This design was run with modified .lib files in place of the original ASAP7 PDK's. Gate delays, capacitances and power were changed (see the excerpt below), so these are not the results of the original ASAP7. The PDK's .lef, .gds and wire RC files are unchanged.

<file path="config.mk">
export PLATFORM = asap7
export DESIGN_NAME = cpu_issue_ctrl_flat
export DESIGN_NICKNAME = d
export VERILOG_FILES = /design/src/rtl/cpu_issue_ctrl_if.sv /design/src/rtl/cpu_issue_ctrl.sv /design/src/flat_wrapper.sv
export SDC_FILE = /design/constraint.sdc
export NUM_CORES = 1
export LEC_CHECK = 0
export ABC_AREA = 0
export BUFFER_PORTS_ARGS = -buffer_cell BUFx2_ASAP7_75t_R
export CORE_ASPECT_RATIO = 1.2
export CORE_MARGIN = 1
export CORE_UTILIZATION = 45
export CORNER = TC
export DETAILED_ROUTE_END_ITERATION = 7
export PLACE_DENSITY = 0.67
export SLEW_MARGIN = 20
export SYNTH_ARGS = -nofsm -noshare
export SYNTH_HDL_FRONTEND = slang
export SYNTH_SLANG_ARGS = --single-unit
export TC_NLDM_LIB_FILES = /design/modified/asap7sc7p5t_AO_RVT_TT_nldm_211120.lib /design/modified/asap7sc7p5t_INVBUF_RVT_TT_nldm_220122.lib /design/modified/asap7sc7p5t_OA_RVT_TT_nldm_211120.lib /design/modified/asap7sc7p5t_SIMPLE_RVT_TT_nldm_211120.lib /design/modified/asap7sc7p5t_SEQ_RVT_TT_nldm_220123.lib
</file>
<file path="constraint.sdc">
# times in ps, capacitances in fF
create_clock -name clk -period 540 [get_ports clk]
set_clock_uncertainty 15 [all_clocks]
set_input_delay 0 -clock clk [delete_from_list [all_inputs] [get_ports clk]]
set_output_delay 0 -clock clk [all_outputs]
set_load 1 [all_outputs]
</file>
<file path="src/rtl/cpu_issue_ctrl_if.sv">
// -----------------------------------------------------------------------------
// cpu_issue_ctrl_if
// Handshake and status bundle between the instruction loader/core side and the
// issue controller.
//   in_valid/in_ready/in_word : loader push handshake (16-bit instruction word)
//   iss_word/iss_valid        : registered word presented to the core
//   resume/flush              : control pulses from the environment
//   halted/level/count        : controller status
// Modports:
//   master : environment side (loader, core, control source)
//   slave  : issue controller side
// -----------------------------------------------------------------------------
interface cpu_issue_ctrl_if #(
  parameter int LOG_DEPTH = 2
);
  logic                 in_valid;
  logic                 in_ready;
  logic [15:0]          in_word;
  logic [15:0]          iss_word;
  logic                 iss_valid;
  logic                 resume;
  logic                 flush;
  logic                 halted;
  logic [LOG_DEPTH:0]   level;
  logic [15:0]          count;

  modport master (
    output in_valid, in_word, resume, flush,
    input  in_ready, iss_word, iss_valid, halted, level, count
  );

  modport slave (
    input  in_valid, in_word, resume, flush,
    output in_ready, iss_word, iss_valid, halted, level, count
  );
endinterface

</file>
<file path="src/rtl/cpu_issue_ctrl.sv">
// -----------------------------------------------------------------------------
// cpu_issue_ctrl
// Instruction issue controller for the 8-bit CPU core. Buffers 16-bit words
// {op, r1, r2, r3} from a loader in a DEPTH-entry FIFO and issues at most one
// word per cycle. Cycles that issue nothing present a NOP (16'h4000). Opcode
// 4'b0111 (HALT) is consumed without issuing and parks the controller until
// resume. flush empties the FIFO and returns to RUN.
//
// Ports:
//   clk        clock, rising edge
//   rst        asynchronous reset, active-high
//   bus        cpu_issue_ctrl_if.slave (push handshake, issue outputs,
//              resume/flush controls, halted/level/count status)
//   step_mode  (ISSUE_STEP_EN only) 1 = one pop per step pulse
//   step       (ISSUE_STEP_EN only) step pulse; ignored when FIFO is empty
//
// Build option: define ISSUE_STEP_EN to add single-step issue control.
// -----------------------------------------------------------------------------
module cpu_issue_ctrl #(
  parameter int DEPTH     = 4,
  parameter int LOG_DEPTH = 2
) (
  input  logic                 clk,
  input  logic                 rst,
  cpu_issue_ctrl_if.slave      bus
`ifdef ISSUE_STEP_EN
  ,
  input  logic                 step_mode,
  input  logic                 step
`endif
);

  localparam logic [15:0] NOP_WORD = 16'h4000;
  localparam logic [3:0]  OP_HALT  = 4'b0111;

  typedef enum logic {
    RUN  = 1'b0,
    HALT = 1'b1
  } state_t;

  state_t                state_q, state_d;

  logic [15:0]           mem [DEPTH];
  logic [LOG_DEPTH-1:0]  rd_ptr, wr_ptr;
  logic [LOG_DEPTH:0]    level_q;
  logic [15:0]           iss_word_q;
  logic                  iss_valid_q;
  logic [15:0]           count_q;

  logic                  full;
  logic                  push;
  logic                  pop;
  logic                  step_ok;
  logic [15:0]           head;
  logic                  head_is_halt;

  assign full         = (level_q == (LOG_DEPTH+1)'(DEPTH));
  assign head         = mem[rd_ptr];
  assign head_is_halt = (head[15:12] == OP_HALT);

`ifdef ISSUE_STEP_EN
  // A step only matters when it coincides with a pop opportunity; no credit
  // is kept, so a step against an empty FIFO is simply lost.
  assign step_ok = !step_mode || step;
`else
  assign step_ok = 1'b1;
`endif

  // Full blocks pushes even if a pop frees a slot this cycle: no pass-through.
  assign bus.in_ready = !full && !bus.flush;
  assign push         = bus.in_valid && bus.in_ready;
  // Pop reads the pre-push head, so a word pushed into an empty FIFO issues
  // one edge later rather than bypassing.
  assign pop          = (state_q == RUN) && (level_q != '0) && step_ok && !bus.flush;

  // ---------------------------------------------------------------------------
  // FSM: state register
  // ---------------------------------------------------------------------------
  // NOTE: sequential state uses non-blocking (<=) so every flop samples the
  // pre-edge values of its neighbours; blocking here would create order-
  // dependent simulation and sim/synthesis mismatch.
  always_ff @(posedge clk or posedge rst) begin
    if (rst) state_q <= RUN;
    else     state_q <= state_d;
  end

  // ---------------------------------------------------------------------------
  // FSM: next state. resume is only looked at in HALT, so a resume arriving
  // in the same cycle a HALT word is popped is ignored.
  // ---------------------------------------------------------------------------
  // NOTE: state_d gets its default first so no path leaves it unassigned,
  // which would otherwise infer a latch.
  always_comb begin
    state_d = state_q;
    if (bus.flush) begin
      state_d = RUN;
    end else begin
      case (state_q)
        RUN:     if (pop && head_is_halt) state_d = HALT;
        HALT:    if (bus.resume)          state_d = RUN;
        default: state_d = RUN;
      endcase
    end
  end

  assign bus.halted = (state_q == HALT);

  // ---------------------------------------------------------------------------
  // FIFO storage
  // ---------------------------------------------------------------------------
  // NOTE: the storage array has no reset; occupancy and pointers alone decide
  // which entries are meaningful, and leaving it unreset lets it map to plain
  // RAM/register-file cells.
  always_ff @(posedge clk) begin
    if (push) mem[wr_ptr] <= bus.in_word;
  end

  // Pointers and occupancy. Pointers are LOG_DEPTH bits and wrap naturally.
  always_ff @(posedge clk or posedge rst) begin
    if (rst) begin
      rd_ptr  <= '0;
      wr_ptr  <= '0;
      level_q <= '0;
    end else if (bus.flush) begin
      rd_ptr  <= '0;
      wr_ptr  <= '0;
      level_q <= '0;
    end else begin
      if (push) wr_ptr <= wr_ptr + 1'b1;
      if (pop)  rd_ptr <= rd_ptr + 1'b1;
      case ({push, pop})
        2'b10:   level_q <= level_q + 1'b1;
        2'b01:   level_q <= level_q - 1'b1;
        default: level_q <= level_q;
      endcase
    end
  end

  // ---------------------------------------------------------------------------
  // Issue register and issued-instruction counter. Anything other than a
  // non-HALT pop presents a NOP so the datapath holds its state.
  // ---------------------------------------------------------------------------
  always_ff @(posedge clk or posedge rst) begin
    if (rst) begin
      iss_word_q  <= NOP_WORD;
      iss_valid_q <= 1'b0;
      count_q     <= '0;
    end else if (pop && !head_is_halt) begin
      iss_word_q  <= head;
      iss_valid_q <= 1'b1;
      count_q     <= count_q + 1'b1;
    end else begin
      iss_word_q  <= NOP_WORD;
      iss_valid_q <= 1'b0;
    end
  end

  assign bus.iss_word  = iss_word_q;
  assign bus.iss_valid = iss_valid_q;
  assign bus.level     = level_q;
  assign bus.count     = count_q;

endmodule

</file>
<file path="src/flat_wrapper.sv">
// flat-port wrapper written by rule: the top's interface ports become plain ports
module cpu_issue_ctrl_flat 
#(
  parameter int DEPTH     = 4,
  parameter int LOG_DEPTH = 2
)
  (clk, rst, bus_in_valid, bus_in_word, bus_resume, bus_flush, bus_in_ready, bus_iss_word, bus_iss_valid, bus_halted, bus_level, bus_count);
  cpu_issue_ctrl_if #(.LOG_DEPTH(LOG_DEPTH)) bus_i ();
  input  logic clk;
  input  logic rst;
  input wire logic [$bits(bus_i.in_valid)-1:0] bus_in_valid;
  input wire logic [$bits(bus_i.in_word)-1:0] bus_in_word;
  input wire logic [$bits(bus_i.resume)-1:0] bus_resume;
  input wire logic [$bits(bus_i.flush)-1:0] bus_flush;
  output wire logic [$bits(bus_i.in_ready)-1:0] bus_in_ready;
  output wire logic [$bits(bus_i.iss_word)-1:0] bus_iss_word;
  output wire logic [$bits(bus_i.iss_valid)-1:0] bus_iss_valid;
  output wire logic [$bits(bus_i.halted)-1:0] bus_halted;
  output wire logic [$bits(bus_i.level)-1:0] bus_level;
  output wire logic [$bits(bus_i.count)-1:0] bus_count;
  assign bus_i.in_valid = bus_in_valid;
  assign bus_i.in_word = bus_in_word;
  assign bus_i.resume = bus_resume;
  assign bus_i.flush = bus_flush;
  assign bus_in_ready = bus_i.in_ready;
  assign bus_iss_word = bus_i.iss_word;
  assign bus_iss_valid = bus_i.iss_valid;
  assign bus_halted = bus_i.halted;
  assign bus_level = bus_i.level;
  assign bus_count = bus_i.count;
  cpu_issue_ctrl #(.DEPTH(DEPTH), .LOG_DEPTH(LOG_DEPTH)) u_core (.clk(clk), .rst(rst), .bus(bus_i));
endmodule
</file>
<file path="asap7_excerpts/config.mk">
# From asap7/config.mk (excerpt)
# The design's config.mk overrides what is set with ?=.
export DONT_USE_CELLS          = *x1p*_ASAP7* *xp*_ASAP7*
export DONT_USE_CELLS          += SDF* ICG*
export IO_PLACER_H             ?= M4
export IO_PLACER_V             ?= M5
export MIN_ROUTING_LAYER       ?= M2
export MIN_CLK_ROUTING_LAYER   ?= M4
export MAX_ROUTING_LAYER       ?= M7
</file>
<file path="asap7_excerpts/tech.lef">
# From asap7/lef/asap7_tech_1x_201209.lef (excerpt)
LAYER M2
  TYPE ROUTING ;
  DIRECTION HORIZONTAL ;
  WIDTH 0.018 ;
  PITCH 0.045 0.036 ;
END M2
LAYER M3
  TYPE ROUTING ;
  DIRECTION VERTICAL ;
  PITCH 0.036 ;
  WIDTH 0.018 ;
END M3
LAYER M4
  TYPE ROUTING ;
  DIRECTION HORIZONTAL ;
  PITCH 0.048 ;
  WIDTH 0.024 ;
END M4
LAYER M5
  TYPE ROUTING ;
  DIRECTION VERTICAL ;
  PITCH 0.048 ;
  WIDTH 0.024 ;
END M5
LAYER M6
  TYPE ROUTING ;
  DIRECTION HORIZONTAL ;
  PITCH 0.064 ;
  WIDTH 0.032 ;
END M6
LAYER M7
  TYPE ROUTING ;
  DIRECTION VERTICAL ;
  PITCH 0.064 ;
  WIDTH 0.032 ;
  TYPE ROUTING ;
  DIRECTION VERTICAL ;
END M7
# From asap7/lef/asap7sc7p5t_28_R_1x_220121a.lef (excerpt)
SITE asap7sc7p5t
  CLASS CORE ;
  SIZE 0.054 BY 0.270 ;
END asap7sc7p5t
</file>
<file path="asap7_excerpts/setRC.tcl">
# From asap7/setRC.tcl (excerpt)
# kohm/um and fF/um, for estimates until the routed wires are extracted.
set_layer_rc -layer M2 -resistance 4.62311E-02 -capacitance 1.84542E-01
set_layer_rc -layer M3 -resistance 3.63251E-02 -capacitance 1.53955E-01
set_layer_rc -layer M4 -resistance 2.03083E-02 -capacitance 1.89434E-01
set_layer_rc -layer M5 -resistance 1.93005E-02 -capacitance 1.71593E-01
set_layer_rc -layer M6 -resistance 1.18619E-02 -capacitance 1.76146E-01
set_layer_rc -layer M7 -resistance 1.25311E-02 -capacitance 1.47030E-01
set_wire_rc -signal -resistance 3.23151E-02 -capacitance 1.73323E-01
set_wire_rc -clock -resistance 5.13971E-02 -capacitance 1.44549E-01
</file>
<file path="asap7_excerpts/modified/cells.lib">
/* Modified .lib (not the original ASAP7 values) */
/* An excerpt, not the whole library; the values are the modified ones that the flow read. It holds,
   for a selection of cell families, the type with the most total area after synthesis of the first
   run. Some cells of the worst setup path after synthesis of the first run are included. Some of
   that path's arcs have their delay table, with only the index points near the path's slews and
   loads. Where several tables fit an arc's edges, the slowest sets its delay; tables that set no
   delay on this path are left out. The other tables are samples, cut to their first index points.
   All files have the units and conditions of the first. Other cells, attributes and tables are
   omitted. */
/* /design/modified/asap7sc7p5t_AO_RVT_TT_nldm_211120.lib (modified) */
library (asap7sc7p5t_AO_RVT_TT_nldm_211120) {
  delay_model : table_lookup;
  capacitive_load_unit (1,ff);
  leakage_power_unit : "1pW";
  time_unit : "1ps";
  voltage_unit : "1V";
  nom_voltage : 0.7;
  lu_table_template (delay_template_7x7_x1) {
    variable_1 : input_net_transition;
    variable_2 : total_output_net_capacitance;
  }
  power_lut_template (power_template_7x7_x1) {
    variable_1 : input_transition_time;
    variable_2 : total_output_net_capacitance;
  }
  cell (AO21x1_ASAP7_75t_R) {
    area : 0.08748;
    leakage_power () {
      value : 232.959;
    }
    pin (Y) {
      direction : output;
      function : "(A1 * A2) + (B)";
      timing () {
        related_pin : "B";
        timing_sense : positive_unate;
        timing_type : combinational;
        when : "(!A1 * A2)";
        cell_fall (delay_template_7x7_x1) {
          index_1 ("5, 10, 20");
          index_2 ("0.72, 1.44, 2.88");
          values ( \
            "30.3826, 34.8374, 42.5267", \
            "32.2053, 36.6605, 44.3452", \
            "35.9414, 40.367, 48.0644" \
          );
        }
      }
      internal_power () {
        related_pin : "B";
        when : "(!A1 * !A2)";
        rise_power (power_template_7x7_x1) {
          index_1 ("5, 10");
          index_2 ("0.72, 1.44");
          values ( \
            "0.0495253, 0.0515117", \
            "0.0474869, 0.0493611" \
          );
        }
      }
    }
    pin (A1) {
      direction : input;
      capacitance : 0.606067;
      rise_capacitance : 0.606067;
      fall_capacitance : 0.596752;
    }
    pin (A2) {
      direction : input;
      capacitance : 0.621322;
      rise_capacitance : 0.621322;
      fall_capacitance : 0.620875;
    }
    pin (B) {
      direction : input;
      capacitance : 0.622103;
      rise_capacitance : 0.615316;
      fall_capacitance : 0.622103;
    }
  }
}
/* /design/modified/asap7sc7p5t_INVBUF_RVT_TT_nldm_220122.lib (modified) */
library (asap7sc7p5t_INVBUF_RVT_TT_nldm_211120) {
  lu_table_template (delay_template_7x7_x1) {
    variable_1 : input_net_transition;
    variable_2 : total_output_net_capacitance;
  }
  cell (BUFx2_ASAP7_75t_R) {
    area : 0.0729;
    leakage_power () {
      value : 222.374;
    }
    pin (Y) {
      direction : output;
      function : "A";
    }
    pin (A) {
      direction : input;
      capacitance : 0.603735;
      rise_capacitance : 0.603735;
      fall_capacitance : 0.60368;
    }
  }
  cell (BUFx6f_ASAP7_75t_R) {
    area : 0.1458;
    pin (Y) {
      direction : output;
      function : "A";
      timing () {
        related_pin : "A";
        timing_sense : positive_unate;
        timing_type : combinational;
        cell_fall (delay_template_7x7_x1) {
          index_1 ("5, 10, 20, 40, 80");
          index_2 ("2.88, 5.76, 11.52");
          values ( \
            "16.3315, 18.6474, 22.52", \
            "18.2164, 20.5343, 24.4147", \
            "21.8982, 24.1833, 28.0641", \
            "28.0919, 30.4904, 34.506", \
            "36.6459, 39.2567, 43.4399" \
          );
        }
      }
    }
    pin (A) {
      direction : input;
      capacitance : 1.35924;
      rise_capacitance : 1.35791;
      fall_capacitance : 1.35924;
    }
  }
  cell (INVx1_ASAP7_75t_R) {
    area : 0.04374;
    leakage_power () {
      value : 122.27;
    }
    pin (Y) {
      direction : output;
      function : "!A";
      timing () {
        related_pin : "A";
        timing_sense : negative_unate;
        timing_type : combinational;
        cell_rise (delay_template_7x7_x1) {
          index_1 ("5, 10");
          index_2 ("0.72, 1.44");
          values ( \
            "7.18344, 10.2349", \
            "9.04733, 12.0805" \
          );
        }
      }
    }
    pin (A) {
      direction : input;
      capacitance : 0.750113;
      rise_capacitance : 0.750113;
      fall_capacitance : 0.749773;
    }
  }
}
/* /design/modified/asap7sc7p5t_OA_RVT_TT_nldm_211120.lib (modified) */
library (asap7sc7p5t_OA_RVT_TT_nldm_211120) {
  lu_table_template (delay_template_7x7_x1) {
    variable_1 : input_net_transition;
    variable_2 : total_output_net_capacitance;
  }
  cell (OA211x2_ASAP7_75t_R) {
    area : 0.11664;
    leakage_power () {
      value : 270.943;
    }
    pin (Y) {
      direction : output;
      function : "(A1 * B * C) + (A2 * B * C)";
      timing () {
        related_pin : "A1";
        timing_sense : positive_unate;
        timing_type : combinational;
        cell_rise (delay_template_7x7_x1) {
          index_1 ("5, 10");
          index_2 ("1.44, 2.88, 5.76");
          values ( \
            "34.9059, 40.461, 49.7358", \
            "36.7755, 42.3376, 51.6014" \
          );
        }
      }
    }
    pin (A1) {
      direction : input;
      capacitance : 0.419759;
      rise_capacitance : 0.415486;
      fall_capacitance : 0.419759;
    }
    pin (A2) {
      direction : input;
      capacitance : 0.444541;
      rise_capacitance : 0.44432;
      fall_capacitance : 0.444541;
    }
    pin (B) {
      direction : input;
      capacitance : 0.338678;
      rise_capacitance : 0.338678;
      fall_capacitance : 0.333292;
    }
    pin (C) {
      direction : input;
      capacitance : 0.34783;
      rise_capacitance : 0.34783;
      fall_capacitance : 0.340436;
    }
  }
}
/* /design/modified/asap7sc7p5t_SIMPLE_RVT_TT_nldm_211120.lib (modified) */
library (asap7sc7p5t_SIMPLE_RVT_TT_nldm_211120) {
  lu_table_template (delay_template_7x7_x1) {
    variable_1 : input_net_transition;
    variable_2 : total_output_net_capacitance;
  }
  power_lut_template (power_template_7x7_x1) {
    variable_1 : input_transition_time;
    variable_2 : total_output_net_capacitance;
  }
  cell (AND2x2_ASAP7_75t_R) {
    area : 0.08748;
    leakage_power () {
      value : 280.1;
    }
    pin (Y) {
      direction : output;
      function : "(A * B)";
    }
    pin (A) {
      direction : input;
      capacitance : 0.410827;
      rise_capacitance : 0.410827;
      fall_capacitance : 0.399588;
    }
    pin (B) {
      direction : input;
      capacitance : 0.447374;
      rise_capacitance : 0.447121;
      fall_capacitance : 0.447374;
    }
  }
  cell (AND2x4_ASAP7_75t_R) {
    area : 0.1458;
    pin (Y) {
      direction : output;
      function : "(A * B)";
      timing () {
        related_pin : "A";
        timing_sense : positive_unate;
        timing_type : combinational;
        cell_fall (delay_template_7x7_x1) {
          index_1 ("40, 80");
          index_2 ("2.88, 5.76");
          values ( \
            "44.6528, 49.0593", \
            "58.1645, 63.0405" \
          );
        }
      }
    }
    pin (A) {
      direction : input;
      capacitance : 0.869397;
      rise_capacitance : 0.869397;
      fall_capacitance : 0.850119;
    }
    pin (B) {
      direction : input;
      capacitance : 0.838454;
      rise_capacitance : 0.837633;
      fall_capacitance : 0.838454;
    }
  }
  cell (NAND2x1_ASAP7_75t_R) {
    area : 0.08748;
    leakage_power () {
      value : 181.559;
    }
    pin (Y) {
      direction : output;
      function : "(!A) + (!B)";
      timing () {
        related_pin : "A";
        timing_sense : negative_unate;
        timing_type : combinational;
        cell_rise (delay_template_7x7_x1) {
          index_1 ("5, 10");
          index_2 ("0.72, 1.44");
          values ( \
            "12.9714, 16.6766", \
            "15.1156, 18.9425" \
          );
        }
      }
    }
    pin (A) {
      direction : input;
      capacitance : 0.802048;
      rise_capacitance : 0.802048;
      fall_capacitance : 0.772717;
    }
    pin (B) {
      direction : input;
      capacitance : 0.802168;
      rise_capacitance : 0.800963;
      fall_capacitance : 0.802168;
    }
  }
  cell (NOR2x1_ASAP7_75t_R) {
    area : 0.08748;
    leakage_power () {
      value : 153.457;
    }
    pin (Y) {
      direction : output;
      function : "(!A * !B)";
      timing () {
        related_pin : "A";
        timing_sense : negative_unate;
        timing_type : combinational;
        cell_rise (delay_template_7x7_x1) {
          index_1 ("10, 20, 40");
          index_2 ("1.44, 2.88, 5.76");
          values ( \
            "18.8025, 26.4767, 41.6617", \
            "22.5404, 30.2558, 45.4788", \
            "27.8267, 36.9237, 52.7912" \
          );
        }
      }
      internal_power () {
        related_pin : "B";
        rise_power (power_template_7x7_x1) {
          index_1 ("5, 10, 20");
          index_2 ("0.72, 1.44");
          values ( \
            "0.205273, 0.209296", \
            "0.198765, 0.204955", \
            "0.194297, 0.197595" \
          );
        }
      }
    }
    pin (A) {
      direction : input;
      capacitance : 0.781061;
      rise_capacitance : 0.75172;
      fall_capacitance : 0.781061;
    }
    pin (B) {
      direction : input;
      capacitance : 0.7934;
      rise_capacitance : 0.7934;
      fall_capacitance : 0.791474;
    }
  }
  cell (OR2x2_ASAP7_75t_R) {
    area : 0.08748;
    pin (Y) {
      direction : output;
      function : "(A) + (B)";
      timing () {
        related_pin : "B";
        timing_sense : positive_unate;
        timing_type : combinational;
        cell_fall (delay_template_7x7_x1) {
          index_1 ("10, 20, 40");
          index_2 ("1.44, 2.88");
          values ( \
            "30.6053, 34.9536", \
            "34.6986, 39.0475", \
            "42.2479, 46.6622" \
          );
        }
      }
    }
    pin (A) {
      direction : input;
      capacitance : 0.587792;
      rise_capacitance : 0.574731;
      fall_capacitance : 0.587792;
    }
    pin (B) {
      direction : input;
      capacitance : 0.604086;
      rise_capacitance : 0.604086;
      fall_capacitance : 0.602688;
    }
  }
  cell (OR3x1_ASAP7_75t_R) {
    area : 0.08748;
    leakage_power () {
      value : 287.469;
    }
    pin (Y) {
      direction : output;
      function : "(A) + (B) + (C)";
    }
    pin (A) {
      direction : input;
      capacitance : 0.68615;
      rise_capacitance : 0.68615;
      fall_capacitance : 0.683718;
    }
    pin (B) {
      direction : input;
      capacitance : 0.641552;
      rise_capacitance : 0.628422;
      fall_capacitance : 0.641552;
    }
    pin (C) {
      direction : input;
      capacitance : 0.641884;
      rise_capacitance : 0.627529;
      fall_capacitance : 0.641884;
    }
  }
  cell (TIEHIx1_ASAP7_75t_R) {
    area : 0.04374;
    leakage_power () {
      value : 1.35909;
    }
    pin (H) {
      direction : output;
      function : "1";
    }
  }
  cell (XNOR2x1_ASAP7_75t_R) {
    area : 0.17496;
    leakage_power () {
      value : 355.492;
    }
    pin (Y) {
      direction : output;
      function : "(A * B) + (!A * !B)";
    }
    pin (A) {
      direction : input;
      capacitance : 1.32202;
      rise_capacitance : 1.29313;
      fall_capacitance : 1.32202;
    }
    pin (B) {
      direction : input;
      capacitance : 1.31922;
      rise_capacitance : 1.30973;
      fall_capacitance : 1.31922;
    }
  }
  cell (XNOR2x2_ASAP7_75t_R) {
    area : 0.16038;
    pin (Y) {
      direction : output;
      function : "(A * B) + (!A * !B)";
      timing () {
        related_pin : "B";
        timing_sense : positive_unate;
        timing_type : combinational;
        when : "A";
        cell_rise (delay_template_7x7_x1) {
          index_1 ("20, 40, 80");
          index_2 ("1.44, 2.88, 5.76");
          values ( \
            "48.6273, 55.3405, 66.9075", \
            "59.1037, 65.9098, 77.4639", \
            "73.6476, 80.5887, 92.3536" \
          );
        }
      }
    }
    pin (A) {
      direction : input;
      capacitance : 0.84621;
      rise_capacitance : 0.842502;
      fall_capacitance : 0.84621;
    }
    pin (B) {
      direction : input;
      capacitance : 0.818103;
      rise_capacitance : 0.818103;
      fall_capacitance : 0.72712;
    }
  }
}
/* /design/modified/asap7sc7p5t_SEQ_RVT_TT_nldm_220123.lib (modified) */
library (asap7sc7p5t_SEQ_RVT_TT_nldm_220123) {
  lu_table_template (delay_template_7x7) {
    variable_1 : input_net_transition;
    variable_2 : total_output_net_capacitance;
  }
  power_lut_template (passive_power_template_7x1) {
    variable_1 : input_transition_time;
  }
  cell (DFFASRHQNx1_ASAP7_75t_R) {
    area : 0.37908;
    pin (QN) {
      direction : output;
      function : "IQN";
      timing () {
        related_pin : "CLK";
        timing_sense : non_unate;
        timing_type : rising_edge;
        cell_fall (delay_template_7x7) {
          index_1 ("5, 10, 20");
          index_2 ("1.44, 2.88, 5.76");
          values ( \
            "89.5248, 103.513, 124.194", \
            "92.1812, 106.176, 126.857", \
            "97.354, 111.352, 132.036" \
          );
        }
      }
    }
    pin (CLK) {
      direction : input;
      capacitance : 0.36569;
      rise_capacitance : 0.36569;
      fall_capacitance : 0.364266;
    }
    pin (D) {
      direction : input;
      capacitance : 0.443726;
      rise_capacitance : 0.443726;
      fall_capacitance : 0.441416;
    }
    pin (RESETN) {
      direction : input;
      capacitance : 0.584434;
      rise_capacitance : 0.584434;
      fall_capacitance : 0.582486;
    }
    pin (SETN) {
      direction : input;
      capacitance : 0.852766;
      rise_capacitance : 0.85102;
      fall_capacitance : 0.852766;
    }
    ff (IQN,IQNN) {
      clear : "!SETN";
      clocked_on : "CLK";
      next_state : "!D";
      preset : "!RESETN";
    }
  }
  cell (DFFHQNx1_ASAP7_75t_R) {
    area : 0.2916;
    leakage_power () {
      value : 454.879;
    }
    pin (QN) {
      direction : output;
      function : "IQN";
    }
    pin (CLK) {
      direction : input;
      capacitance : 0.375041;
      rise_capacitance : 0.374829;
      fall_capacitance : 0.375041;
      internal_power () {
        when : "(!D * !QN)";
        fall_power (passive_power_template_7x1) {
          index_1 ("5, 10");
          values ( \
            "0.355779, 0.353651" \
          );
        }
      }
    }
    pin (D) {
      direction : input;
      capacitance : 0.441469;
      rise_capacitance : 0.441469;
      fall_capacitance : 0.439008;
    }
    ff (IQN,IQNN) {
      clocked_on : "CLK";
      next_state : "!D";
    }
  }
}
</file>
(results with the modified .lib)
# Yosys cells after proc, flatten, opt, wreduce, memory -nomap -nowiden
# Memory sizes are Yosys's and may differ from the RTL's.
# Cells that the tools add are included.
# totals
ff_bits	41
ram_bits	64
inputBits	21
output_inout_bits	38
wordCells	45
n_memories	1
# memory_table
name	words	width	rd	rd_ports_with_merged_regs	wr	line	text
u_core.mem	4	16	1	0	1	cpu_issue_ctrl.sv:43	logic [15:0] mem [DEPTH];
# classes
add_sub_neg	5
eq_ne	4
n_mux	14
bitwise_logic	1
n_reduce_logical	13
# ops
operator	n
$add A16 B1 Y16 const B	1
$mux W16	1
$mux W2	4
$logic_and A1 B1 Y1	6
$mux W1	6
$pmux W3 S2	1
$reduce_bool A3 Y1	2
$add A2 B1 Y2 const B	2
$eq A4 B3 Y1 const B	1
$reduce_bool A2 Y1	2
$add A3 B1 Y3 const B	1
$eq A3 B3 Y1 const B	1
$logic_not A1 Y1	3
$mux W3	1
$sub A3 B1 Y3 const B	1
$eq A2 B1 Y1 const B	1
$eq A2 B2 Y1 const B	1
$pmux W1 S2	1
$not A1 Y1	1

# Logic depth before layout (Yosys ltp)
# Gate-level depths: netlist of the first run.
# depth
depth_word	7
mapped_depth	10
depth_no_buf	6

# Worst setup path after synthesis of the first run
# OpenSTA, ideal clock, no wires.
# synth_timing
path_type	register -> register
startpoint	reg u_core.level_q[0], in the netlist u_core.bus.level[0]
endpoint	reg u_core.count_q[5], in the netlist u_core.bus.count[5]
setup_time_ps	40.2
arrival_time_ps	415.1
required_ps	484.8
path_slack_ps	69.7
path_stages_with_launch	9
path_buffers	2
period_less_slack_ps	470.3
path_cell_list	DFFASRHQNx1 AND2x4 AO21x1 OR2x2 AO21x1 BUFx6f BUFx6f NOR2x1 XNOR2x2
# synth_via
elab_chain_cells	4
# synth_lines
item	line	text
start: declaration	cpu_issue_ctrl.sv:45	logic [LOG_DEPTH:0] level_q;
start signal: assignment	cpu_issue_ctrl.sv:132	2'b10: level_q <= level_q + 1'b1;
start signal: assignment	cpu_issue_ctrl.sv:133	2'b01: level_q <= level_q - 1'b1;
start signal: assignment	cpu_issue_ctrl.sv:134	default: level_q <= level_q;
$reduce_bool A3 Y1	cpu_issue_ctrl.sv:74	assign pop = (state_q == RUN) && (level_q != '0) && step_ok && !bus.flush;
$logic_and A1 B1 Y1 (2 in series)	cpu_issue_ctrl.sv:74	
$logic_and A1 B1 Y1	cpu_issue_ctrl.sv:148	end else if (pop && !head_is_halt) begin
end signal: assignment	cpu_issue_ctrl.sv:151	count_q <= count_q + 1'b1;
end: declaration	cpu_issue_ctrl.sv:48	logic [15:0] count_q;
# Every way passes these cells.
# A chain may end at the register's enable or synchronous reset.

# Final worst setup path of the first run
# layout_timing
startpoint	reg u_core.rd_ptr[1]
endpoint	reg u_core.count_q[2], in the netlist u_core.bus.count[2]
# layout_via
elab_chain_cells	4
# layout_lines
item	line	text
start: declaration	cpu_issue_ctrl.sv:44	logic [LOG_DEPTH-1:0] rd_ptr, wr_ptr;
start signal: assignment	cpu_issue_ctrl.sv:130	if (pop) rd_ptr <= rd_ptr + 1'b1;
$mem_v2 Z4 W16	--	
$eq A4 B3 Y1	cpu_issue_ctrl.sv:59	assign head_is_halt = (head[15:12] == OP_HALT);
$logic_not A1 Y1	cpu_issue_ctrl.sv:148	
$logic_and A1 B1 Y1	cpu_issue_ctrl.sv:148	
# Every way passes these cells.

# Use of the excerpt's cells after synthesis of the first run
# synth_cells_by_type
lib_cell	n	area_um2
DFFHQNx1	64	18.662
DFFASRHQNx1	41	15.542
AO21x1	70	6.124
NOR2x1	69	6.036
OA211x2	27	3.149
INVx1	69	3.018
NAND2x1	31	2.712
XNOR2x1	10	1.750
BUFx2	20	1.458
AND2x2	10	0.875
OR3x1	10	0.875
XNOR2x2	5	0.802
BUFx6f	4	0.583
OR2x2	4	0.350
AND2x4	1	0.146
TIEHIx1	1	0.044
other types (15)	55	6.503
total	491	68.628

# Worst setup path after synthesis of the first run, arc by arc
# OpenSTA, ideal clock, no wires.
# synth_path_start
path_type	register -> register
launch_clock_arrival_ps	0.0
# synth_arcs
lib_cell	arc	edges	input_slew_ps	load_cap_fF	arc_delay_ps
DFFASRHQNx1	CLK to QN	rise to fall	0.0	4.76	114.4
AND2x4	A to Y	fall to fall	77.2	2.49	56.5
AO21x1	A2 to Y	fall to fall	16.6	2.85	44.4
OR2x2	B to Y	fall to fall	36.1	2.32	43.5
AO21x1	B to Y	fall to fall	18.7	1.36	39.4
BUFx6f	A to Y	fall to fall	21.0	6.20	24.8
BUFx6f	A to Y	fall to fall	12.3	7.70	22.7
NOR2x1	A to Y	fall to rise	13.9	1.57	20.9
XNOR2x2	B to Y	rise to rise	28.8	0.44	48.5
# synth_capture
arrival_time_ps	415.1
required_ps	484.8
path_slack_ps	69.7

(results with the modified .lib)
==> results of run 1 <==
==> placed cells by master, fill, tap and decap left out, types with 2 or more instances in the layout <==
cell type,n
BUFx2,156
INVx1,70
AO21x1,70
NOR2x1,69
DFFHQNx1,64
DFFASRHQNx1,41
TIEHIx1,41
NAND2x1,31
OA211x2,27
OA21x2,16
AND2x2,10
OR3x1,10
XNOR2x1,10
BUFx3,10
BUFx4,9
OR4x1,7
AND3x1,6
AO211x2,5
XNOR2x2,5
OAI21x1,5
OR2x2,4
OR5x1,4
INVx2,2
INVx3,2
AOI21x1,2
BUFx4f,2
==> report_power, final <==
part           switching (mW)  internal, mW
logic                  0.0984         0.104
registers              0.0484         0.195
clock network          0.0620        0.0400
==> worst reg2reg max path, delay by kind of cell (launching register included) <==
family / cells / stage delay, ps
xor gates and xnor gates: 1 / 56
and+or+nand+nor: 1 / 52
DFF: 1 / 91
buffers and inverters: 3 / 115
AOI/OAI and AO/OA: 3 / 153
==> metrics by stage <==
stage               utilization [%]  cell area, µm²  worst slack (ps)
floorplan                         -            70.4              69.7
detailed placement             51.3            76.3              36.7
global placement               51.3            76.3              43.3
finish                         57.1            84.9              33.5
CTS                            57.1            84.9              34.5
global route                   57.1            84.9              18.6
==> layout make-up <==
type	instances	share of cell area, %
clock inverters	2	0.137
flip-flops and latches	105	40.3
well taps	98	3.37
repair buffers	166	14.5
inverters	72	3.78
multi-input cells	287	34.1
clock buffers	13	1.65
tie cells	41	2.11
==> sequential cells by signal (all words and copies together), names as in the netlist <==
signal                flops
u_core.rd_ptr             2
u_core.bus.level          3
u_core.bus.iss_valid      1
u_core.wr_ptr             2
u_core.bus.iss_word      16
u_core.bus.count         16
u_core.bus.halted         1
u_core.mem               64
==> cell families (layout without fill, tap and decap cells) <==
logic type      after synthesis  count (layout)
buf+inv                      98             253
xor+xnor                     15              15
compound gates              128             128
other cells                   1              41
flops                       105             105
simple gates                144             144
==> Yosys cell counts, types with 5 or more instances <==
master / n
DFFASRHQNx1: 41
OA21x2: 16
OR4x1: 7
OA211x2: 27
INVx1: 69
NOR2x1: 69
XNOR2x1: 10
AND2x2: 10
AO211x2: 5
OAI21x1: 5
OR3x1: 10
AO21x1: 70
XNOR2x2: 5
AND3x1: 6
BUFx2: 20
DFFHQNx1: 64
NAND2x1: 31
==> worst paths after layout <==
path / cells past startpoint / to / start / slack [ps]
max in group asynchronous: 10 / u_core.bus.halted / rst / 395
worst min register to register: 2 / u_core.mem[0][5] / u_core.mem[0][5] / 84
worst max-delay path: 8 / u_core.bus.count[2] / u_core.rd_ptr[1] / 33
min in group asynchronous: 9 / u_core.bus.iss_word[14] / rst / 17
worst min-delay path: 6 / u_core.bus.level[2] / bus_in_valid / 2
worst max register to register: 8 / u_core.bus.count[2] / u_core.rd_ptr[1] / 33
==> what timing repair did <==
| action | CTS | global route |
|---|---|---|
| hold buffers | 97 | 0 |
| resized for setup | 0 | 0 |
| hold endpoints to repair | 115 | 0 |
| endpoints found under the setup margin | 0 | 0 |
| setup buffers | 0 | 0 |
==> metal layers <==
layer	track usage (%)	up-vias	part of all wire [%]
M7	0	-	0
M6	0	0	0
M5	1.96	0	2.7
M4	1.88	35	6.7
M3	14.6	213	49
M2	17.6	2494	42
M1	-	1910	-
==> impl_results.md, run 1 <==
* CP Launch Type: flop
* Area occupied by multi-input gates at approximately 29 µm²
* Number of cell rows at a little under 50
* # nets final at 703
* CP cell instances: BUFx3 -> INVx3 -> OA211x2 -> OA221x2 -> AO21x1 -> BUFx3 -> OR3x1 -> XNOR2x2
* Core area at 149 µm²
* PortBufs at a little under 60
* Die area at between 200 and 250 µm²
* Top cell by count, worst path: BUFx3
* CP top delay family: compound AO/OA/AOI/OAI gates
* Leakage at ~120 nW
* First-pass GRT wire length at roughly 2 mm
* Share of layout cells above drive strength 1 at a little under two fifths
* Number of library cell types mapped by synthesis at 31
* WP buf/inv at 3
* Synth Warn # at 1
* GRT Total Usage at between 7 and 8%
* Width of the die at ~13 µm
* Root Buffer: BUFx4
* Slew Limit Headroom at 54.3%
* Ant diodes at 0
* Starting density of the core at a little under half
* Kind of end point of the critical path: flop
* Setup violations, final at 0
* Slowest Stage Delay on Critical Path at approximately 90 ps
* Dominant synthesized flop cell: DFFHQNx1
* Initial DRC count at 98
* Critical path arrival at approximately 530 ps
* Clock transition at path regs at 26 ps
* Remaining global-route overflow at 0
* RSZ-0062 raised after global routing: no
* Hold Vio Cnt, Final at 0
* FMAX at slightly below 2000 MHz
* Hold WS at 2.48 ps
* Worst hold-check path type: primary input to flop
* Register area at 34.2 µm²
* Final Slew Violations at 0
* Routed vias/inst at 5.93
* Post-route DRC violation count at 0
* Chip Height at 15.5 µm
* Post-synth ARST share at between 30% and 40%
* DRT M2 WL at about 500 µm
* VDD IR-drop max at roughly 0.0031 V
* Synth Area per Inst at between 0.1 and 0.15 µm²
* Routed length per instance at 1.54 µm
* Pwr dens at 6460 nW/µm²
* Max cap viols at 0
* Slowest CP cell: DFFASRHQNx1
* Clock Path Buffers at 2
* Tot Pwr at 0.548 mW
* Largest family of logic cells by synthesized area: compound AO/OA/AOI/OAI gates
* M3 wire len at 589 µm
* Non-Filler Instances at between 700 and 800
* Fraction of the mapped netlist area in simple logic gates at about a fifth
* FILL cells at 773
* Fraction of the mapped netlist area in compound gates at roughly a fifth
* DPL Wire Length at between 700 and 800 µm
* Cells after DPL at 672
* Slew of the pin with the lowest slew margin at 146 ps
* Setup TNS Final at 0 ps
* Adder-Cell Fraction of Synth Area at 0%
* Xor and xnor area share after synthesis at 3.72%
* CTS tree: built
* M4 Routed Length at a little over 80 µm
* Top post-synthesis cells by area: DFFHQNx1 27%, DFFASRHQNx1 23%, AO21x1 8.9%
* Pre-antenna DRT Iters at 3
* Sequential share of the synthesized area at between 40% and 50%
* Post-Syn Area at a little under 70 µm²
* WP data required at approximately 570 ps
* H-tree depth at 3
* Gpl congestion at approximately 0.53
* TritonCTS buffer count at 9
* Synth Register Bits at ~110
* Final ANT Viol Nets at 0
* Yosys top cell by area: DFFHQNx1
* Largest net degree at the start of global routing at slightly above 40
* Final worst path period share at approximately 94%
* Worst Path Max Fanout at 19
* Worst-skew pair later-pin latency at between 60 and 70 ps
* Vias in the first global route at approximately 4300
* Run status: complete, no violations
* Critical path class: flop to flop
* Routed wire length at 1.21 mm
* Top cell type's share of synthesized area at a little over a quarter
* Clock Sinks at roughly 110
* Area Overhead vs Synth at 23.6%
* Crit path time final at a little over 500 ps
* Post-Synthesis Cells at 491
* Via Count at 4652
* I/O pin count at 59
(Power assumes the default switching activity.)
==> run 2, diff against run 1 <==
CORE_UTILIZATION = 54   (was 45)
PLACE_DENSITY = 0.77   (was 0.67)
(results with the modified .lib)
==> run 2 against run 1 <==
  * Combinational power hardly changed
  * Worst hold slack better by 6.6 ps
  * First-iteration DRC count is 36% lower
  * Critical path depth stayed put
  * Register-to-register slack worse by 15 ps
  * Sequential power hardly changed
  * Global-route usage is 1.5 points higher
  * Via count is 0.73% higher
  * Design area is 0.50% higher
  * Clock power is 15% higher
==> impl_results.md, run 2 (synthesis results as in run 1) <==
* Run status: complete, no violations
* WHS Path Cells at 6 (unchanged)
* Gpl congestion at 0.533 (+0.13%)
* Worst r2r src: u_core.rd_ptr[0]
* Tot Pwr at 0.566 mW (+3.3%)
* RSZ-0062 raised after global routing: no
* Core area at 125 µm² (-16%)
* CP Launch Type: flop
* Setup TNS Final at 0 ps (unchanged)
* CP top delay family: compound AO/OA/AOI/OAI gates
* Initial DRC count at 63 (-36%)
* Setup bufs post-CTS at 0 (unchanged)
* Routed length per instance at 1.57 µm (+2.4%)
* FMAX at 1920 MHz (-2.9%)
* Setup violations, final at 0 (unchanged)
* Final ANT Viol Nets at 0 (unchanged)
* H-tree depth at 3 (unchanged)
* Largest net degree at the start of global routing at 41 (unchanged)
* Hold Vio Cnt, Final at 0 (unchanged)
* Area occupied by multi-input gates at 29.0 µm² (unchanged)
* DRT M2 WL at 445 µm (-11%)
* Cells after DPL at 664 (-1.2%)
* Pre-antenna DRT Iters at 3 (unchanged)
* Kind of end point of the critical path: flop
* Most frequent cells in the layout: 160 x BUFx2, 70 x AO21x1, 69 x INVx1, 69 x NOR2x1, 64 x DFFHQNx1
* Vias in the first global route at 4545 (+4.9%)
* Hold Path Origin: bus_in_word[11]
* CP cell instances: BUFx6f -> AND2x2 -> AO21x1 -> OA221x2 -> AO21x1 -> BUFx3 -> INVx1 -> OA21x2
* Via Count at 4686 (+0.73%)
* Clock transition at path regs at 30 ps (+4 ps)
* Number of flip-flops in the largest register at 64 (unchanged)
* Largest register by flop count: u_core.mem
* Chip Height at 14.3 µm (-7.6%)
* Critical path arrival at 550 ps (+17 ps)
* Worst Path Max Fanout at 39 (+20)
* Post-route DRC violation count at 0 (unchanged)
* Register area at 34.2 µm² (unchanged)
* Starting density of the core at 55.1% (+8.9 points)
* Routed vias/inst at 6.00 (+1.1%)
* Non-Filler Instances at 781 (-0.38%)
* Ant diodes at 0 (unchanged)
* Top cell by count, worst path: AO21x1
* Slowest Stage Delay on Critical Path at 108 ps (+17 ps)
* CTS tree: built
* FILL cells at 648 (-16%)
* # nets final at 707 (+0.57%)
* First-pass GRT wire length at 2.05 mm (+0.94%)
* PortBufs at 58 (unchanged)
* Die area at 176 µm² (-14%)
* Worst Hold End: u_core.mem[3][11]
* Area Overhead vs Synth at 24.3%
* Final core occ at 68.4% (+11 points)
* TritonCTS buffer count at 9 (unchanged)
* GRT Total Usage at 8.90% (+1.5 points)
* Width of the die at 12.3 µm (-7.4%)
* Remaining global-route overflow at 0 (unchanged)
* M2 Use GR at 18.6% (+0.96 points)
* Post-CTS Hold Fix Bufs at 101 (+4.1%)
* Clock Path Buffers at 2 (unchanged)
* Leakage at 120 nW (+1.7%)
* R2R Path End: u_core.bus.iss_word[4]
* WP buf/inv at 3 (unchanged)
* Crit path time final at 522 ps (+15.1 ps)
* Worst hold-check path type: primary input to flop
* Worst-skew pair later-pin latency at 70 ps (+3 ps)
* DPL Wire Length at 800 µm (+0.24%)
* Max cap viols at 0 (unchanged)
* Share of layout cells above drive strength 1 at 37.3% (+0.60 points)
* WP data required at 568 ps (+2 ps)
* Pwr dens at 6640 nW/µm² (+2.8%)
* Commonest non-fill, non-tap cell in the layout: BUFx2
* Clock Sinks at 105 (unchanged)
* Root Buffer: BUFx4
* VDD IR-drop max at 0.00284 V (-9.6%)
* Final Slew Violations at 0 (unchanged)
* Reg2reg setup slack at 18 ps (-15 ps)
* Slew Limit Headroom at 52.8% (-1.5 points)
* R2R depth at 8 (unchanged)
* Number of cell rows at 45 (-8.2%)
* GR peak layer: M3
* Hold WS at 9.06 ps (+6.58 ps)
* Slowest CP cell: DFFASRHQNx1
* Final worst path period share at 96.6% (+2.8 points)
* M3 Use GR at 19.1% (+4.5 points)
* Routed wire length at 1.23 mm (+2.0%)
* I/O pin count at 59 (unchanged)
* M4 Routed Length at 92 µm (+14%)
* Slew of the pin with the lowest slew margin at 151 ps (+4.89 ps)
* Post_cts resized at 0 (unchanged)
* Grt M4 use at 2.16% (+0.29 points)
* Critical path class: flop to flop
* M3 wire len at 651 µm (+11%)
## run 2: changes by cell type in the layout (fill, tap and decap cells not counted)
cell / delta
INVx5: +1
INVx3: +1
BUFx24: +1
INVx2: +1
INVx4: +1
BUFx4f: -2
INVx1: -1
BUFx6f: +1
BUFx8: -1
BUFx2: +4
BUFx3: -1
## run 2: per-layer routing
layer / vias up / share of wire, %
M2: 2530 / 36
M4: 41 / 7.5
M7: - / 0
M6: 0 / 0
M3: 192 / 53
M1: 1923 / -
M5: 0 / 3.3
## run 2: per-stage QoR
step / worst slack [ps] / cell area, µm²
floorplan: 69.7 / 70.4
global placement: 34.4 / 76.1
detailed placement: 28.3 / 76.1
CTS: 23.4 / 85.3
global route: 0.170 / 85.3
finish: 18.3 / 85.3
## run 2: where the power goes
part	leakage (nW)	switching, mW	total [mW]	internal (mW)
Sequential	42.0	0.0494	0.244	0.195
Combinational	73.4	0.0992	0.205	0.106
Clock	4.07	0.0701	0.117	0.0464
Total	120	0.219	0.566	0.347
## run 2: how the worst max path moves through the flow
stage | startpoint | to | slack, ps | depth (start not counted)
detailed placement | u_core.rd_ptr[0] | u_core.bus.iss_word[4] | 28 | 8
finish | u_core.rd_ptr[0] | u_core.bus.iss_word[4] | 18 | 8
CTS | u_core.rd_ptr[0] | u_core.bus.iss_word[4] | 23 | 8
global placement | u_core.rd_ptr[0] | u_core.bus.iss_word[8] | 34 | 8
global route | u_core.rd_ptr[0] | u_core.bus.iss_word[4] | 0.2 | 8
floorplan | u_core.bus.level[0] | u_core.bus.count[5] | 70 | 8
## run 2: area by class of cell
type | instances | share of cell area [%]
Timing Repair Buffer | 170 | 14.9
Tie cell | 41 | 2.10
Inverter | 72 | 3.76
Sequential cell | 105 | 40.1
Multi-Input combinational cell | 287 | 34.0
Clock inverter | 5 | 0.462
Clock buffer | 11 | 1.68
Tap cell | 90 | 3.08
## run 2: tightest hold or removal path, delay by kind of cell
family / cells / cell delay [ps]
buffers and inverters: 5 / 89
AO/OA/AOI/OAI: 1 / 30
==> run 3, diff against run 2 <==
clock period = 670 ps   (was 540 ps; I/O delays follow)
(results with the modified .lib)
==> run 3 against run 2 <==
  * Largest power group unchanged
  * Critical path depth did not move
  * Register-to-register slack improved by 110 ps
  * First-iteration DRC count rose by 89%
  * Flip-flop and latch count did not move
  * Sequential power fell by 18%
  * Critical endpoint is now u_core.bus.iss_word[5]
  * Clock-buffer cell count fell by 2
  * Total power fell by 22%
  * Worst setup slack improved by 110 ps
  * Combinational power fell by 20%
  * Core utilization fell by 0.56 points
==> impl_results.md, run 3 (synthesis results as in run 1) <==
* Worst r2r src: u_core.rd_ptr[0]
* Starting density of the core at 55.1% (unchanged)
* DPL Wire Length at 791 µm (-1.1%)
* Clock Sinks at 105 (unchanged)
* Hold Path Origin: bus_flush
* Final ANT Viol Nets at 0 (unchanged)
* Final Instance Area at 84.6 µm² (-0.82%)
* Setup violations, final at 0 (unchanged)
* Clock Path Buffers at 2 (unchanged)
* Setup bufs post-CTS at 0 (unchanged)
* Final worst path period share at 80.2% (-16 points)
* Width of the die at 12.3 µm (unchanged)
* RSZ-0062 raised after global routing: no
* Max cap viols at 0 (unchanged)
* TritonCTS buffer count at 9 (unchanged)
* CP cell instances: BUFx3 -> AND2x2 -> AO211x2 -> AOI22x1 -> AO21x1 -> BUFx3 -> INVx1 -> OA21x2
* Share of layout cells above drive strength 1 at 36.9% (-0.42 points)
* Kind of end point of the critical path: flop
* Slowest CP cell: DFFASRHQNx1
* Critical path arrival at 565 ps (+16 ps)
* Worst hold-check path type: primary input to flop
* Number of flip-flops in the largest register at 64 (unchanged)
* Core area at 125 µm² (unchanged)
* Placed cell area at 75.9 µm² (-0.27%)
* I/O pin count at 59 (unchanged)
* Worst Path Max Fanout at 23 (-41%)
* Largest net degree at the start of global routing at 41 (unchanged)
* Pwr dens at 5230 nW/µm² (-21%)
* Worst-skew pair later-pin latency at 71 ps (about the same)
* Final WS setup at 133 ps (+114 ps)
* Critical path class: flop to flop
* Gpl congestion at 0.539 (+1.1%)
* Ant diodes at 0 (unchanged)
* Slew of the pin with the lowest slew margin at 150 ps (-1.48 ps)
* CP Launch Type: flop
* Vias in the first global route at 4556 (+0.24%)
* Non-Filler Instances at 778 (-0.38%)
* Routed wire length at 1.22 mm (-0.89%)
* Initial DRC count at 119 (+89%)
* H-tree depth at 3 (unchanged)
* Crit path time final at 537 ps (+15.6 ps)
* DP Worst Slack at 132 ps (+104 ps)
* Slew Limit Headroom at 53.3% (+0.46 points)
* Cells after DPL at 663 (-0.15%)
* Clock transition at path regs at 27 ps (-3 ps)
* Die area at 176 µm² (unchanged)
* Routed vias/inst at 6.08 (+1.4%)
* Number of cell rows at 45 (unchanged)
* Tot Pwr at 0.443 mW (-22%)
* Top cell by count, worst path: BUFx3
* Area Overhead vs Synth at 23.2%
* VDD IR-drop max at 0.00233 V (-18%)
* WP data required at 698 ps (+130 ps)
* Chip Height at 14.3 µm (unchanged)
* PortBufs at 58 (unchanged)
* # nets final at 704 (-0.42%)
* Root Buffer: BUFx4
* Crit path from: u_core.rd_ptr[0]
* Leakage at 117 nW (-1.8%)
* Final core occ at 67.8% (-0.56 points)
* GRT Total Usage at 8.74% (-0.16 points)
* CTS tree: built
* Hold WS at 4.81 ps (-4.24 ps)
* Via Count at 4734 (+1.0%)
* First-pass GRT wire length at 2.03 mm (-1.2%)
* Pre-antenna DRT Iters at 2 (-1)
* Slowest Stage Delay on Critical Path at 142 ps (+34 ps)
* Most frequent cells in the layout: 157 x BUFx2, 70 x INVx1, 70 x AO21x1, 69 x NOR2x1, 64 x DFFHQNx1
* Run status: complete, no violations
* FMAX at 1860 MHz (-2.9%)
* Largest register by flop count: u_core.mem
* Commonest non-fill, non-tap cell in the layout: BUFx2
* Hold Vio Cnt, Final at 0 (unchanged)
* Remaining global-route overflow at 0 (unchanged)
* Final Slew Violations at 0 (unchanged)
* Post-route DRC violation count at 0 (unchanged)
* Setup TNS Final at 0 ps (unchanged)
* Routed length per instance at 1.57 µm (-0.51%)
[run 3: cell types whose count changed in the layout (fill, tap and decap cells not counted)]
cell and delta:
BUFx6f -2, BUFx3 +1, INVx4 +2, INVx2 -1, INVx1 +1, BUFx2 -3, BUFx24 -1
[run 3: area by class of cell]
type | instances | area (µm²)
Sequential cell | 105 | 34.2
Multi-Input combinational cell | 287 | 29.0
Clock inverter | 7 | 0.554
Inverter | 72 | 3.21
Timing Repair Buffer | 167 | 12.3
Tie cell | 41 | 1.79
Tap cell | 90 | 2.62
Fill cell | 655 | 40.1
Clock buffer | 9 | 0.919
[run 3: path summary, 6_finish.rpt]
check / end / slack, ps / depth (start not counted)
max in group asynchronous: u_core.bus.count[13] / 525 / 10
min: u_core.rd_ptr[1] / 5 / 6
max reg2reg: u_core.bus.iss_word[5] / 133 / 8
min in group asynchronous: u_core.bus.iss_word[14] / 15 / 9
max: u_core.bus.iss_word[5] / 133 / 8
min reg2reg: u_core.bus.count[15] / 85 / 2
[run 3: critical path, delay by kind of cell (launching register included)]
kind,cells,cell delay (ps)
AO/OA/AOI/OAI,4,155
buffers and inverters,3,152
flip-flops,1,142
AND/OR/NAND/NOR,1,44
[run 3: where the power goes]
| part | switching (mW) | total, mW | internal, mW |
|---|---|---|---|
| clock network | 0.0569 | 0.0808 | 0.0239 |
| registers | 0.0422 | 0.199 | 0.157 |
| logic | 0.0777 | 0.163 | 0.0848 |
| total | 0.177 | 0.443 | 0.266 |
[run 3: what timing repair did]
action / in CTS / in global routing
endpoints found under the hold margin: 115 / 0
hold buffers: 99 / 0
gates resized for setup: 0 / 0
[run 3: metal layers]
layer  vias up  wire, µm  global-route usage, %
M1        1916         -                      -
M2        2571       443                   18.0
M3         205       640                   18.9
M4          42        93                   2.60
M5           0        41                   2.96
M6           0         0                      0
M7           -         0                      0
